==> config.mk <==
export PLATFORM = ihp-sg13g2
export DESIGN_NAME = efpga_frame_loader
export DESIGN_NICKNAME = d
export VERILOG_FILES = /design/src/rtl/efpga_frame_loader_pkg.sv /design/src/rtl/efpga_header_check.sv /design/src/rtl/efpga_frame_loader.sv
export SDC_FILE = /design/constraint.sdc
export NUM_CORES = 1
export LEC_CHECK = 0
export BUFFER_PORTS_ARGS = -buffer_cell sg13g2_buf_4
export CORE_MARGIN = 20
export CORE_UTILIZATION = 25
export DETAILED_ROUTE_END_ITERATION = 8
export GPL_TIMING_DRIVEN = 0
export PLACE_DENSITY_LB_ADDON = 0.15
export SETUP_SLACK_MARGIN = 0.2
export SLEW_MARGIN = 10
export SYNTH_ARGS = -nofsm -noshare
export SYNTH_HDL_FRONTEND = slang
export SYNTH_SLANG_ARGS = --single-unit
==> constraint.sdc <==
create_clock -name clk_i -period 1.6 [get_ports clk_i]
set_clock_uncertainty 0.15 [all_clocks]
set_input_delay 0.16 -clock clk_i [delete_from_list [all_inputs] [get_ports clk_i]]
set_output_delay 0.16 -clock clk_i [all_outputs]
set_load 0.03 [all_outputs]
==> src/rtl/efpga_frame_loader_pkg.sv <==
// efpga_frame_loader_pkg: shared constants, header field layout and FSM states
package efpga_frame_loader_pkg;

    localparam logic [31:0] SYNC   = 32'hFAB0_FAB1;
    localparam logic [31:0] DESYNC = 32'hFAB0_FAB0;

    localparam int HDR_FIELD_W   = 5;
    localparam int HDR_COL_LSB   = 0;
    localparam int HDR_FIRST_LSB = 8;
    localparam int HDR_CNT_LSB   = 16;

    typedef enum logic [1:0] {
        IDLE,
        HEADER,
        DATA
    } state_t;

endpackage

==> src/rtl/efpga_header_check.sv <==
// efpga_header_check: combinational header field decode and frame-range check
module efpga_header_check
    import efpga_frame_loader_pkg::*;
#(
    parameter int NUM_COLUMNS        = 16,
    parameter int MAX_FRAMES_PER_COL = 20
) (
    input  logic [31:0]            word_i,
    output logic [HDR_FIELD_W-1:0] col_o,
    output logic [HDR_FIELD_W-1:0] first_o,
    output logic [HDR_FIELD_W-1:0] cnt_o,
    output logic                   valid_o
);

    logic [5:0] end_frame;
    logic       unused_bits;

    assign col_o       = word_i[HDR_COL_LSB +: HDR_FIELD_W];
    assign first_o     = word_i[HDR_FIRST_LSB +: HDR_FIELD_W];
    assign cnt_o       = word_i[HDR_CNT_LSB +: HDR_FIELD_W];
    assign unused_bits = ^{word_i[31:21], word_i[15:13], word_i[7:5]};
    // cnt_o holds count-1, so the exclusive end of the frame range is first + cnt + 1
    assign end_frame   = {1'b0, first_o} + {1'b0, cnt_o} + 6'd1;
    assign valid_o     = ({1'b0, col_o} < 6'(NUM_COLUMNS)) && (end_frame <= 6'(MAX_FRAMES_PER_COL));

endmodule

==> src/rtl/efpga_frame_loader.sv <==
// efpga_frame_loader: sync/header/data word parser steering rows and frame strobes into the eFPGA
module efpga_frame_loader
    import efpga_frame_loader_pkg::*;
#(
    parameter int NUM_COLUMNS        = 16,
    parameter int MAX_FRAMES_PER_COL = 20,
    parameter int NUM_ROWS           = 16,
    parameter int ROW_W              = $clog2(NUM_ROWS)
) (
    input  logic             clk_i,
    input  logic             reset_n_i,
    input  logic [31:0]      write_data_i,
    input  logic             write_strobe_i,
    output logic [31:0]      row_data_o,
    output logic [ROW_W-1:0] row_select_o,
    output logic             row_strobe_o,
    output logic [4:0]       frame_col_o,
    output logic [4:0]       frame_idx_o,
    output logic             frame_strobe_o,
    output logic             active_o,
    output logic             error_o
);

    state_t           state_q, state_d;
    logic [ROW_W-1:0] row_q, row_d;
    logic [4:0]       col_q, col_d;
    logic [4:0]       idx_q, idx_d;
    logic [4:0]       rem_q, rem_d;
    logic             fpend_q, fpend_d;
    logic [31:0]      row_data_q, row_data_d;
    logic [ROW_W-1:0] row_select_q, row_select_d;
    logic             row_strobe_q, row_strobe_d;
    logic [4:0]       frame_col_q, frame_col_d;
    logic [4:0]       frame_idx_q, frame_idx_d;
    logic             frame_strobe_q, frame_strobe_d;
    logic             active_q, active_d;
    logic             error_q, error_d;

    logic [4:0] hdr_col, hdr_first, hdr_cnt;
    logic       hdr_valid;
    logic       last_row;

    efpga_header_check #(
        .NUM_COLUMNS       (NUM_COLUMNS),
        .MAX_FRAMES_PER_COL(MAX_FRAMES_PER_COL)
    ) u_header_check (
        .word_i (write_data_i),
        .col_o  (hdr_col),
        .first_o(hdr_first),
        .cnt_o  (hdr_cnt),
        .valid_o(hdr_valid)
    );

    assign last_row = row_q == ROW_W'(NUM_ROWS - 1);

    always_comb begin
        state_d        = state_q;
        row_d          = row_q;
        col_d          = col_q;
        idx_d          = idx_q;
        rem_d          = rem_q;
        fpend_d        = 1'b0;
        row_data_d     = row_data_q;
        row_select_d   = row_select_q;
        row_strobe_d   = 1'b0;
        frame_col_d    = frame_col_q;
        frame_idx_d    = frame_idx_q;
        frame_strobe_d = 1'b0;
        active_d       = active_q;
        error_d        = error_q;
        // frame strobe trails the last row strobe by one cycle; frame advance happens here too
        if (fpend_q) begin
            frame_strobe_d = 1'b1;
            frame_col_d    = col_q;
            frame_idx_d    = idx_q;
            idx_d          = idx_q + 5'd1;
            rem_d          = rem_q - 5'd1;
            active_d       = rem_q != 5'd0;
        end
        if (write_strobe_i) begin
            case (state_q)
                IDLE: begin
                    if (write_data_i == SYNC) begin
                        error_d = 1'b0;
                        state_d = HEADER;
                    end
                end
                HEADER: begin
                    if (write_data_i == DESYNC) begin
                        state_d = IDLE;
                    end else if (write_data_i != SYNC) begin
                        state_d = hdr_valid ? DATA : IDLE;
                        error_d = !hdr_valid;
                        if (hdr_valid) begin
                            col_d    = hdr_col;
                            idx_d    = hdr_first;
                            rem_d    = hdr_cnt;
                            row_d    = '0;
                            active_d = 1'b1;
                        end
                    end
                end
                DATA: begin
                    row_data_d   = write_data_i;
                    row_select_d = row_q;
                    row_strobe_d = 1'b1;
                    row_d        = last_row ? '0 : row_q + 1'b1;
                    fpend_d      = last_row;
                    if (last_row && rem_q == 5'd0) state_d = IDLE;
                end
                default: state_d = IDLE;
            endcase
        end
    end

    always_ff @(posedge clk_i or negedge reset_n_i) begin
        if (!reset_n_i) begin
            state_q        <= IDLE;
            row_q          <= '0;
            col_q          <= '0;
            idx_q          <= '0;
            rem_q          <= '0;
            fpend_q        <= 1'b0;
            row_data_q     <= '0;
            row_select_q   <= '0;
            row_strobe_q   <= 1'b0;
            frame_col_q    <= '0;
            frame_idx_q    <= '0;
            frame_strobe_q <= 1'b0;
            active_q       <= 1'b0;
            error_q        <= 1'b0;
        end else begin
            state_q        <= state_d;
            row_q          <= row_d;
            col_q          <= col_d;
            idx_q          <= idx_d;
            rem_q          <= rem_d;
            fpend_q        <= fpend_d;
            row_data_q     <= row_data_d;
            row_select_q   <= row_select_d;
            row_strobe_q   <= row_strobe_d;
            frame_col_q    <= frame_col_d;
            frame_idx_q    <= frame_idx_d;
            frame_strobe_q <= frame_strobe_d;
            active_q       <= active_d;
            error_q        <= error_d;
        end
    end

    assign row_data_o     = row_data_q;
    assign row_select_o   = row_select_q;
    assign row_strobe_o   = row_strobe_q;
    assign frame_col_o    = frame_col_q;
    assign frame_idx_o    = frame_idx_q;
    assign frame_strobe_o = frame_strobe_q;
    assign active_o       = active_q;
    assign error_o        = error_q;

endmodule

==> results of run 1 <==
[how the worst max path moves through the flow]
stage / depth (start not counted) / end / slack (ns) / startpoint
finish: 13 / error_o / 0.18 / state_q[0]
global route: 13 / error_o / 0.11 / state_q[0]
CTS: 10 / rem_q[3] / 0.20 / state_q[0]
detailed placement: 10 / rem_q[2] / -0.30 / write_data_i[11]
global placement: 5 / row_data_o[26] / 0.26 / state_q[0]
floorplan: 7 / idx_q[3] / 0.44 / state_q[0]
[cells in the final DEF (no fill, tap or decap), types with 3 or more instances in the layout]
cell type,count
dfrbpq_1,71
buf_4,85
o21ai_1,20
nand4_1,4
nor3_1,4
buf_8,4
nand3_1,5
buf_2,8
xnor2_1,6
a21oi_1,6
dlygate4sd3_1,36
mux2_1,54
nor2b_1,3
nor2_1,4
nand2b_1,13
xor2_1,4
buf_16,18
nor4_1,4
nand3b_1,3
buf_1,29
nand2_1,19
inv_1,17
a22oi_1,3
[final cells by class]
| class | instances | area, um^2 |
|---|---|---|
| plain buffers | 10 | 134 |
| clock buffers | 17 | 749 |
| clock inverters | 8 | 43.5 |
| fillers | 1355 | 13700 |
| inverters | 9 | 49.0 |
| multi-input cells | 165 | 2070 |
| flip-flops and latches | 72 | 3530 |
| repair buffers | 153 | 2130 |
[timing repair]
action                                  CTS  global route
pin swaps                                 0             1
gates resized for setup                  13             6
endpoints found under the setup margin   44            34
hold buffers                             36             0
endpoints found under the hold margin    49             0
setup buffers                             8             3
[cells by family after synthesis]
logic type,after synthesis
and+or+nand+nor,70
AOI/OAI and AO/OA,31
muxes,54
buffers and inverters,19
DFF,72
xor gates and xnor gates,10
[critical path: cells and delay by family (launching register included)]
kind	cells	cell delay [ns]
AND/OR/NAND/NOR	4	0.36
flip-flops	1	0.19
AO/OA/AOI/OAI	1	0.06
buffers and inverters	8	0.56
[power groups by stage]
| stage | Combinational, uW | Sequential, uW | Clock [uW] |
|---|---|---|---|
| 6_report | 181 | 2420 | 2150 |
| 5_1_grt | 197 | 2420 | 2270 |
| 4_1_cts | 184 | 2420 | 2190 |
| 3_5_place_dp | 128 | 2440 | 0 |
| 3_3_place_gp | 119 | 2440 | 0 |
| 2_1_floorplan | 23.9 | 2440 | 0 |
[metal layers]
metal   share of wire  global-route usage
Metal3           0.45              0.0856
Metal4         0.0059                   0
Metal2           0.54               0.128
Metal5              0                   0
[registers in the layout, summed over array words and instances, names as in the netlist]
signal / cells
col_q: 5
state_q: 2
row_q: 4
fpend_q: 1
row_strobe_o: 1
frame_col_o: 5
frame_idx_o: 5
row_select_o: 4
rem_q: 5
row_data_o: 32
error_o: 1
idx_q: 5
active_o: 1
frame_strobe_o: 1
[through the flow]
stage	setup TNS (ns)	worst slack (ns)	instance area [um^2]
final	0	0.181	8710
after global routing	0	0.114	8710
after CTS	0	0.201	8650
after detailed placement	-2.14	-0.301	7160
after global placement	0	0.255	7000
after floorplan	0	0.436	5780
==> flow_summary.json, run 1 <==
{
  "status": "finished, violations left",
  "violations": "fanout limit",
  "syn_avg_cell_area_um2": 22.6,
  "p_switching_uw": 712,
  "grt_max_degree": 17,
  "grt_setup_unrepaired": "yes",
  "cts_root_buf": "buf_8",
  "rows": 39,
  "synth_most_common_cell": "dfrbpq_1",
  "drt_iter0_markers": 52,
  "synth_cell_type_count": 31,
  "min_from": "write_data_i[20]",
  "htreeDepth": 4,
  "synth_top_cells_by_count": "dfrbpq_1, mux2_1, o21ai_1",
  "yosys.area.top_type_share": 0.611,
  "core_area_mm2": 0.0224,
  "yosys_warnings": 1,
  "cts.reportedPaths.clkPinSlew_ns": 0.03,
  "crit_top_cell": "buf_1",
  "clkPwrFrac": 0.452,
  "synthCells": 256,
  "r2r_slack_ns": 0.18,
  "vias_per_cell": 5.68,
  "post-route-period-util": 0.887,
  "crit_type": "reg -> reg",
  "arrival_ns": 1.45,
  "ctsLongestPathBuffers": 2,
  "ys_seq_area_frac": 0.611,
  "ant_nets": 0,
  "p_int_uw": 4040,
  "ioPinCount": 85,
  "antennaDiodeCount": 0,
  "fmax_mhz": 705,
  "synth_comb_area_leader": "multiplexers",
  "slew_viol_final": 0,
  "die-width_um": 192,
  "cpPeakStageDelay_ns": 0.19,
  "cts_tree": "built",
  "synth_top_cell_by_area": "dfrbpq_1",
  "period_minus_slack_ns": 1.42,
  "place_inst": 362,
  "hold_class": "in -> reg",
  "antenna_found_initial": 0,
  "utilization": 0.389,
  "drive_above_1_share": 0.279,
  "setup_viol_count_final": 0,
  "final_hold_viol_count": 0,
  "vdd_drop_max_v": 0.00551,
  "synth_fp_nets": 291,
  "routed_wl_um": 13500,
  "crit_chain": "buf_8 > nor2b_2 > nand3_1 > nor2_2 > buf_2 > buf_1 > buf_1 > buf_1 > buf_1 > buf_1 > buf_1 > a21oi_1 > nor2b_1",
  "dieArea_mm2": 0.0369,
  "pwr-share-seq": 0.510,
  "synthXorXnorAreaFrac": 0.0251,
  "reg2regPathDepth": 13,
  "grtUsageTotal": 0.0523,
  "taps": 0,
  "area_growth_pct": 50.8,
  "gp_routability_congestion": 0.514,
  "worst_slew_pin_slew_ns": 0.251,
  "synth_mux_area_frac": 0.170,
  "drc": 0,
  "numCtsBuffers": 17,
  "netlist_area_mm2": 0.00578,
  "start_util": 0.258,
  "grt_pass1_vias": 2733,
  "fin_worst_hold_slack_ns": 0.0209,
  "p_per_area_mw_per_mm2": 545,
  "ys_top_cells_by_area": "dfrbpq_1, mux2_1, o21ai_1",
  "cts.sinks": 72,
  "synth-compound-area-share": 0.0512,
  "design_power_total_uw": 4750,
  "min_to": "state_q[0]",
  "synthSimpleGateAreaFrac": 0.112,
  "cp.required_ns": 1.63,
  "metal3_length_um": 6120,
  "max-slew-margin-rel": 0.900,
  "portBuffers": 84,
  "ys_ff_latch": 72,
  "synth_ff_type": "dfrbpq_1",
  "comb_power_share": 0.038,
  "vias": 2466,
  "dp.final_hpwl_um": 10000,
  "end_kind": "register",
  "die_h_um": 192,
  "drv_fanout": 1,
  "firstDrtPassIters": 4,
  "p_leak_uw": 0.936,
  "r2r_end": "error_o",
  "wire_per_inst_um": 31.1,
  "overflow": 0,
  "grt_pass1_wl_um": 20400,
  "netSwitchingFraction": 0.150,
  "fin_cells": 434,
  "nets": 463,
  "cp_max_fo": 8,
  "min_path_cells": 5,
  "drt-metal2-wl_um": 7300,
  "crit_slowest_cell": "dfrbpq_2",
  "r2r-start": "state_q[0]",
  "routed-wl-metal4_um": 80,
  "clk_latency_ns": 0.30,
  "drv_cap": 0,
  "cp-start-kind": "register"
}
No activity file was read; power rests on OpenSTA's default activity.
==> run 2: changes to the inputs <==
CORE_MARGIN = 25   (was 20)
SYNTH_HIERARCHICAL = 1   (was default)
==> run 2 against run 1 <==
Compared with the run above:
- the run still ends with fanout limit unresolved
- global-route usage is 0.45 points lower
- register-to-register slack better by 0.13 ns
- via count is 0.53% higher
- worst setup slack better by 0.085 ns
- first-iteration DRC count is 110% higher
==> flow_summary.json, run 2 <==
{
  "numCtsBuffers": 17,
  "synth_most_common_cell": "dfrbpq_1",
  "post-route-period-util": 0.834,
  "synth_top_cell_by_area": "dfrbpq_1",
  "violations": "fanout limit",
  "grtUsageTotal": 0.0478,
  "cp.required_ns": 1.64,
  "cp_max_fo": 7,
  "vdd_drop_max_v": 0.00993,
  "ys_seq_area_frac": 0.600,
  "drv_fanout": 1,
  "drv_cap": 0,
  "htreeDepth": 4,
  "final_cell_area_mm2": 0.00887,
  "cts.reportedPaths.clkPinSlew_ns": 0.03,
  "grt_setup_unrepaired": "yes",
  "slew_viol_final": 0,
  "fin_cells": 435,
  "ioPinCount": 85,
  "worst_slew_pin_slew_ns": 0.257,
  "clk_latency_ns": 0.30,
  "taps": 0,
  "antennaDiodeCount": 0,
  "synth_cell_type_count": 30,
  "dieArea_mm2": 0.0414,
  "placed_area_mm2": 0.00722,
  "ant_nets": 0,
  "drc": 0,
  "nets": 464,
  "yosys.area.top_type_share": 0.600,
  "place_inst": 360,
  "drt_iter0_markers": 109,
  "vias": 2479,
  "synth_fp_nets": 294,
  "vias_per_cell": 5.70,
  "p_per_area_mw_per_mm2": 539,
  "final_common_cell": "buf_4",
  "rows": 40,
  "cts_tree": "built",
  "routed_wl_um": 14300,
  "syn_avg_cell_area_um2": 22.7,
  "cp-start-kind": "input port",
  "status": "finished, violations left",
  "portBuffers": 84,
  "cts_root_buf": "buf_8",
  "fmax_mhz": 750,
  "arrival_ns": 1.38,
  "ys_top_cells_by_area": "dfrbpq_1, mux2_1, mux2_2",
  "p_leak_uw": 0.968,
  "hold_class": "reg -> reg",
  "wire_per_inst_um": 32.9,
  "final_hold_viol_count": 0,
  "start_util": 0.255,
  "setup_viol_count_final": 0,
  "firstDrtPassIters": 4,
  "core_area_mm2": 0.0231,
  "end_kind": "register",
  "gp_routability_congestion": 0.526,
  "setup_total_negative_slack_ns": 0,
  "synthCells": 259,
  "overflow": 0,
  "synth_top_cells_by_count": "dfrbpq_1, mux2_1, buf_1",
  "die_h_um": 203,
  "drive_above_1_share": 0.303,
  "ys_ff_latch": 72,
  "period_minus_slack_ns": 1.33,
  "fin_worst_hold_slack_ns": 0.0563,
  "antenna_found_initial": 0,
  "yosys_warnings": 4,
  "area_growth_pct": 50.8,
  "ctsLongestPathBuffers": 2,
  "netlist_area_mm2": 0.00588,
  "grt_pass1_wl_um": 21200,
  "die-width_um": 203,
  "mostFrequentLayoutCells": "buf_4, dfrbpq_1, mux2_1",
  "grt_max_degree": 17,
  "synth_ff_type": "dfrbpq_1",
  "dp.final_hpwl_um": 10400,
  "grt_pass1_vias": 2752,
  "cts.sinks": 72,
  "crit_type": "in -> reg",
  "largest_reg_flops": 32,
  "max-slew-margin-rel": 0.897
}
[run 2: changes by cell type after synthesis, sizes merged, moves of 3 or more]
cell	before	now
buf	10	23
a21oi	6	10
nand2	20	16
mux2	54	59
o21ai	20	14
nand2b	13	6
and3	0	3
a21o	1	6
[run 2: area by class of cell]
type | instances | area [um^2]
multi-input combinational | 157 | 2100
clock inverter | 8 | 43.5
fill | 1417 | 14200
clock buffer | 17 | 749
sequential | 72 | 3530
inverter | 7 | 38.1
buffer | 23 | 245
timing repair buffer | 151 | 2160
[run 2: final timing paths]
kind                                  startpoint              to  slack [ns]  cells past startpoint
worst max register to register        state_q[0]         error_o        0.31                      6
worst max-delay path            write_data_i[19]        row_q[2]        0.27                     12
min in group asynchronous              reset_n_i      state_q[0]        0.09                      2
worst min register to register           fpend_q  frame_strobe_o        0.06                      0
max in group asynchronous              reset_n_i  row_data_o[24]        0.53                      4
worst min-delay path                     fpend_q  frame_strobe_o        0.06                      0
[run 2: repair_timing]
item,4_1_cts,5_1_grt
endpoints found under the hold margin,47,4
setup buffers,6,4
resized for setup,14,8
hold buffers,36,4
setup endpoints to repair,52,31
pin swaps,2,8
[run 2: critical path: stages]
cell,delay [ns]
buf_4,0.08
o21ai_1,0.09
a21oi_1,0.07
or2_1,0.11
a221oi_1,0.14
buf_2,0.12
buf_1,0.10
nand3b_1,0.09
a21o_1,0.14
o21ai_1,0.10
o21ai_1,0.06
a21o_1,0.11
[run 2: cell families after synthesis]
logic type,after synthesis,synth area share
AO/OA/AOI/OAI,32,0.0552
multiplexers,59,0.185
flip-flops,72,0.600
buffers and inverters,30,0.0454
XOR/XNOR,9,0.0222
AND/OR/NAND/NOR,57,0.0929
[run 2: per-layer routing]
| metal | part of all wire | track usage | wire (um) |
|---|---|---|---|
| Metal5 | 0 | 0 | 0 |
| Metal4 | 0.0086 | 0 | 123 |
| Metal2 | 0.50 | 0.110 | 7130 |
| Metal3 | 0.49 | 0.0839 | 7040 |
[run 2: per-stage QoR]
stage               utilization  setup WS (ns)  total power, uW
finish                    0.384          0.266             4780
floorplan                     -          0.200             2480
global placement          0.308         -0.243             2580
CTS                       0.377          0.223             4820
detailed placement        0.313         -0.510             2590
global route              0.384          0.176             4930
[run 2: power breakdown]
| part | internal (uW) | switching (uW) |
|---|---|---|
| Combinational | 112 | 78.0 |
| Clock | 1510 | 647 |
| Sequential | 2430 | 1.14 |
==> run 3: changes to the inputs <==
ABC_AREA = 1   (was default)
clock period = 1.17 ns   (was 1.6 ns; I/O delays follow)
==> run 3 against run 2 <==
Compared with the run above:
- sequential power up 100%
- critical path depth is 3 lower
- global-route usage grew 0.41 points
- clock power rose by 40%
- first-iteration DRC count rose by 1.8%
- critical path type is now reg -> reg
- the run still ends with fanout limit unresolved
- worst hold slack got worse by 0.037 ns
- flip-flop and latch count unchanged
- worst setup slack worse by 0.26 ns
- power increased by 120%
- clock-buffer cell count is 7 higher
- sequential share of layout area fell by 4.8 points
- routed wire length up 19%
==> flow_summary.json, run 3 <==
{
  "status": "finished, violations left",
  "violations": "fanout limit",
  "numCtsBuffers": 17,
  "grt_setup_unrepaired": "yes",
  "firstDrtPassIters": 4,
  "area_growth_pct": 58.2,
  "netSwitchingFraction": 0.247,
  "end_kind": "register",
  "synth_cell_type_count": 25,
  "clk_latency_ns": 0.29,
  "ctsLongestPathBuffers": 2,
  "worst_slew_pin_slew_ns": 0.241,
  "yosys.area.top_type_share": 0.553,
  "drive_above_1_share": 0.373,
  "ys_ff_latch": 72,
  "htreeDepth": 4,
  "antennaDiodeCount": 0,
  "place_inst": 486,
  "p_int_uw": 8020,
  "nets": 609,
  "r2r-start": "state_q[0]",
  "crit_type": "reg -> reg",
  "wire_per_inst_um": 29.1,
  "placed_area_mm2": 0.00779,
  "vias_per_cell": 5.36,
  "post-route-period-util": 0.992,
  "reg2regPathDepth": 9,
  "synth_top_cell_by_area": "dfrbpq_1",
  "cp.required_ns": 1.19,
  "fin_cells": 587,
  "slew_viol_final": 0,
  "p_switching_uw": 2630,
  "period_minus_slack_ns": 1.16,
  "synthCells": 381,
  "pwr-share-seq": 0.465,
  "ant_nets": 0,
  "overflow": 0,
  "dieArea_mm2": 0.0440,
  "setup_viol_count_final": 0,
  "clkPwrFrac": 0.284,
  "die_h_um": 210,
  "drc": 0,
  "use_metal2": 0.126,
  "drv_cap": 0,
  "die-width_um": 210,
  "cts_tree": "built",
  "portBuffers": 84,
  "antenna_found_initial": 0,
  "gp_routability_congestion": 0.517,
  "yosys_warnings": 4,
  "p_per_area_mw_per_mm2": 1060,
  "taps": 0,
  "cts_root_buf": "buf_8",
  "drv_fanout": 1,
  "syn_avg_cell_area_um2": 16.8,
  "final_cell_area_mm2": 0.0101,
  "post-place-ws_ns": -0.549,
  "grtUsageTotal": 0.0519,
  "drt_iter0_markers": 111,
  "vias": 3144,
  "r2r_slack_ns": 0.009,
  "synth_most_common_cell": "nand2_1",
  "max-slew-margin-rel": 0.904,
  "p_leak_uw": 0.995,
  "ioPinCount": 85,
  "startpoint": "state_q[0]",
  "final_hold_viol_count": 0,
  "vdd_drop_max_v": 0.0279,
  "grt_pass1_vias": 3341,
  "fmax_mhz": 861,
  "largest_reg_flops": 32,
  "grt_max_degree": 17,
  "hold_class": "in -> reg",
  "busiest_layer": "Metal2",
  "synth_fp_nets": 416,
  "ys_top_cells_by_area": "dfrbpq_1, nand2_1, mux2_1",
  "start_util": 0.259,
  "cp_max_fo": 4,
  "grtUsagemetal3": 0.0861,
  "dp.final_hpwl_um": 12500,
  "grt_pass1_wl_um": 25200,
  "mostFrequentLayoutCells": "buf_4, dfrbpq_1, nand2_1",
  "use_metal4": 0,
  "ys_seq_area_frac": 0.553,
  "netlist_area_mm2": 0.00638,
  "cp-endpoint": "state_q[0]",
  "comb_power_share": 0.251,
  "synth_top_cells_by_count": "nand2_1, dfrbpq_1, o21ai_1",
  "setup_ws_ns": 0.00884,
  "cts.sinks": 72,
  "cts.reportedPaths.clkPinSlew_ns": 0.03,
  "routed_wl_um": 17100,
  "rows": 41,
  "synth_ff_type": "dfrbpq_1",
  "r2r_end": "state_q[0]",
  "arrival_ns": 1.19,
  "core_area_mm2": 0.0246,
  "cp-start-kind": "register",
  "final_common_cell": "buf_4"
}
run 3: worst min path at each step:
stage | start | endpoint | cells past startpoint
finish | write_strobe_i | row_data_o[25] | 5
global route | write_strobe_i | row_data_o[26] | 5
CTS | write_strobe_i | row_data_o[25] | 5
detailed placement | fpend_q | frame_strobe_o | 0
global placement | fpend_q | frame_strobe_o | 0
floorplan | fpend_q | frame_strobe_o | 0
run 3: per-stage QoR:
| step | util | TNS [ns] | hold WS [ns] | total power (uW) |
|---|---|---|---|---|
| floorplan | - | 0 | 0.0422 | 6160 |
| global placement | 0.310 | -10.98 | 0.0513 | 7320 |
| detailed placement | 0.316 | -20.45 | 0.0503 | 7360 |
| CTS | 0.394 | 0 | 0.0354 | 10600 |
| global route | 0.410 | -0.497 | 0.0166 | 11100 |
| finish | 0.410 | 0 | 0.0190 | 10700 |
run 3: final cells by class:
| type | instances | area, um^2 |
|---|---|---|
| Sequential cell | 72 | 3540 |
| Clock inverter | 8 | 43.5 |
| Timing Repair Buffer | 174 | 2590 |
| Multi-Input combinational cell | 247 | 2560 |
| Buffer | 28 | 357 |
| Clock buffer | 24 | 800 |
| Fill cell | 1522 | 14500 |
| Inverter | 34 | 209 |
run 3: cell families (layout without fill, tap and decap cells):
| logic type | Yosys count | count (layout) | synth area share |
|---|---|---|---|
| flops | 72 | 72 | 0.553 |
| xor+xnor | 10 | 10 | 0.0227 |
| compound gates | 35 | 35 | 0.0497 |
| simple gates | 179 | 179 | 0.239 |
| mux | 23 | 23 | 0.0654 |
| buf+inv | 62 | 268 | 0.0708 |
run 3: timing repair:
| item | CTS | global route |
|---|---|---|
| setup endpoints to repair | 85 | 76 |
| hold endpoints to repair | 50 | 0 |
| pin swaps | 17 | 23 |
| resized for setup | 59 | 47 |
| setup buffers | 16 | 13 |
| hold buffers | 40 | 0 |
run 3: power groups by stage:
stage	combinational, uW	sequential [uW]	clock (uW)
final	2680	4950	3030
after global routing	2910	5020	3190
after CTS	2600	4940	3080
after detailed placement	2410	4940	0
after global placement	2390	4930	0
after floorplan	718	5440	0
run 3: per-layer routing:
layer | up-vias | routed length, um | share of wire
Metal3 | 46 | 7700 | 0.45
Metal1 | 1678 | - | -
Metal5 | - | 35 | 0.0020
Metal4 | 4 | 392 | 0.023
Metal2 | 1416 | 8950 | 0.52
run 3: worst max-delay path: stages, from the launching register on:
cell and delay [ns]:
dfrbpq_2 0.19, buf_4 0.10, buf_8 0.07, nor2_2 0.04, buf_2 0.10, nand2_2 0.05
nand2_2 0.06, a21oi_2 0.10, nand3_1 0.12, nand2_1 0.06
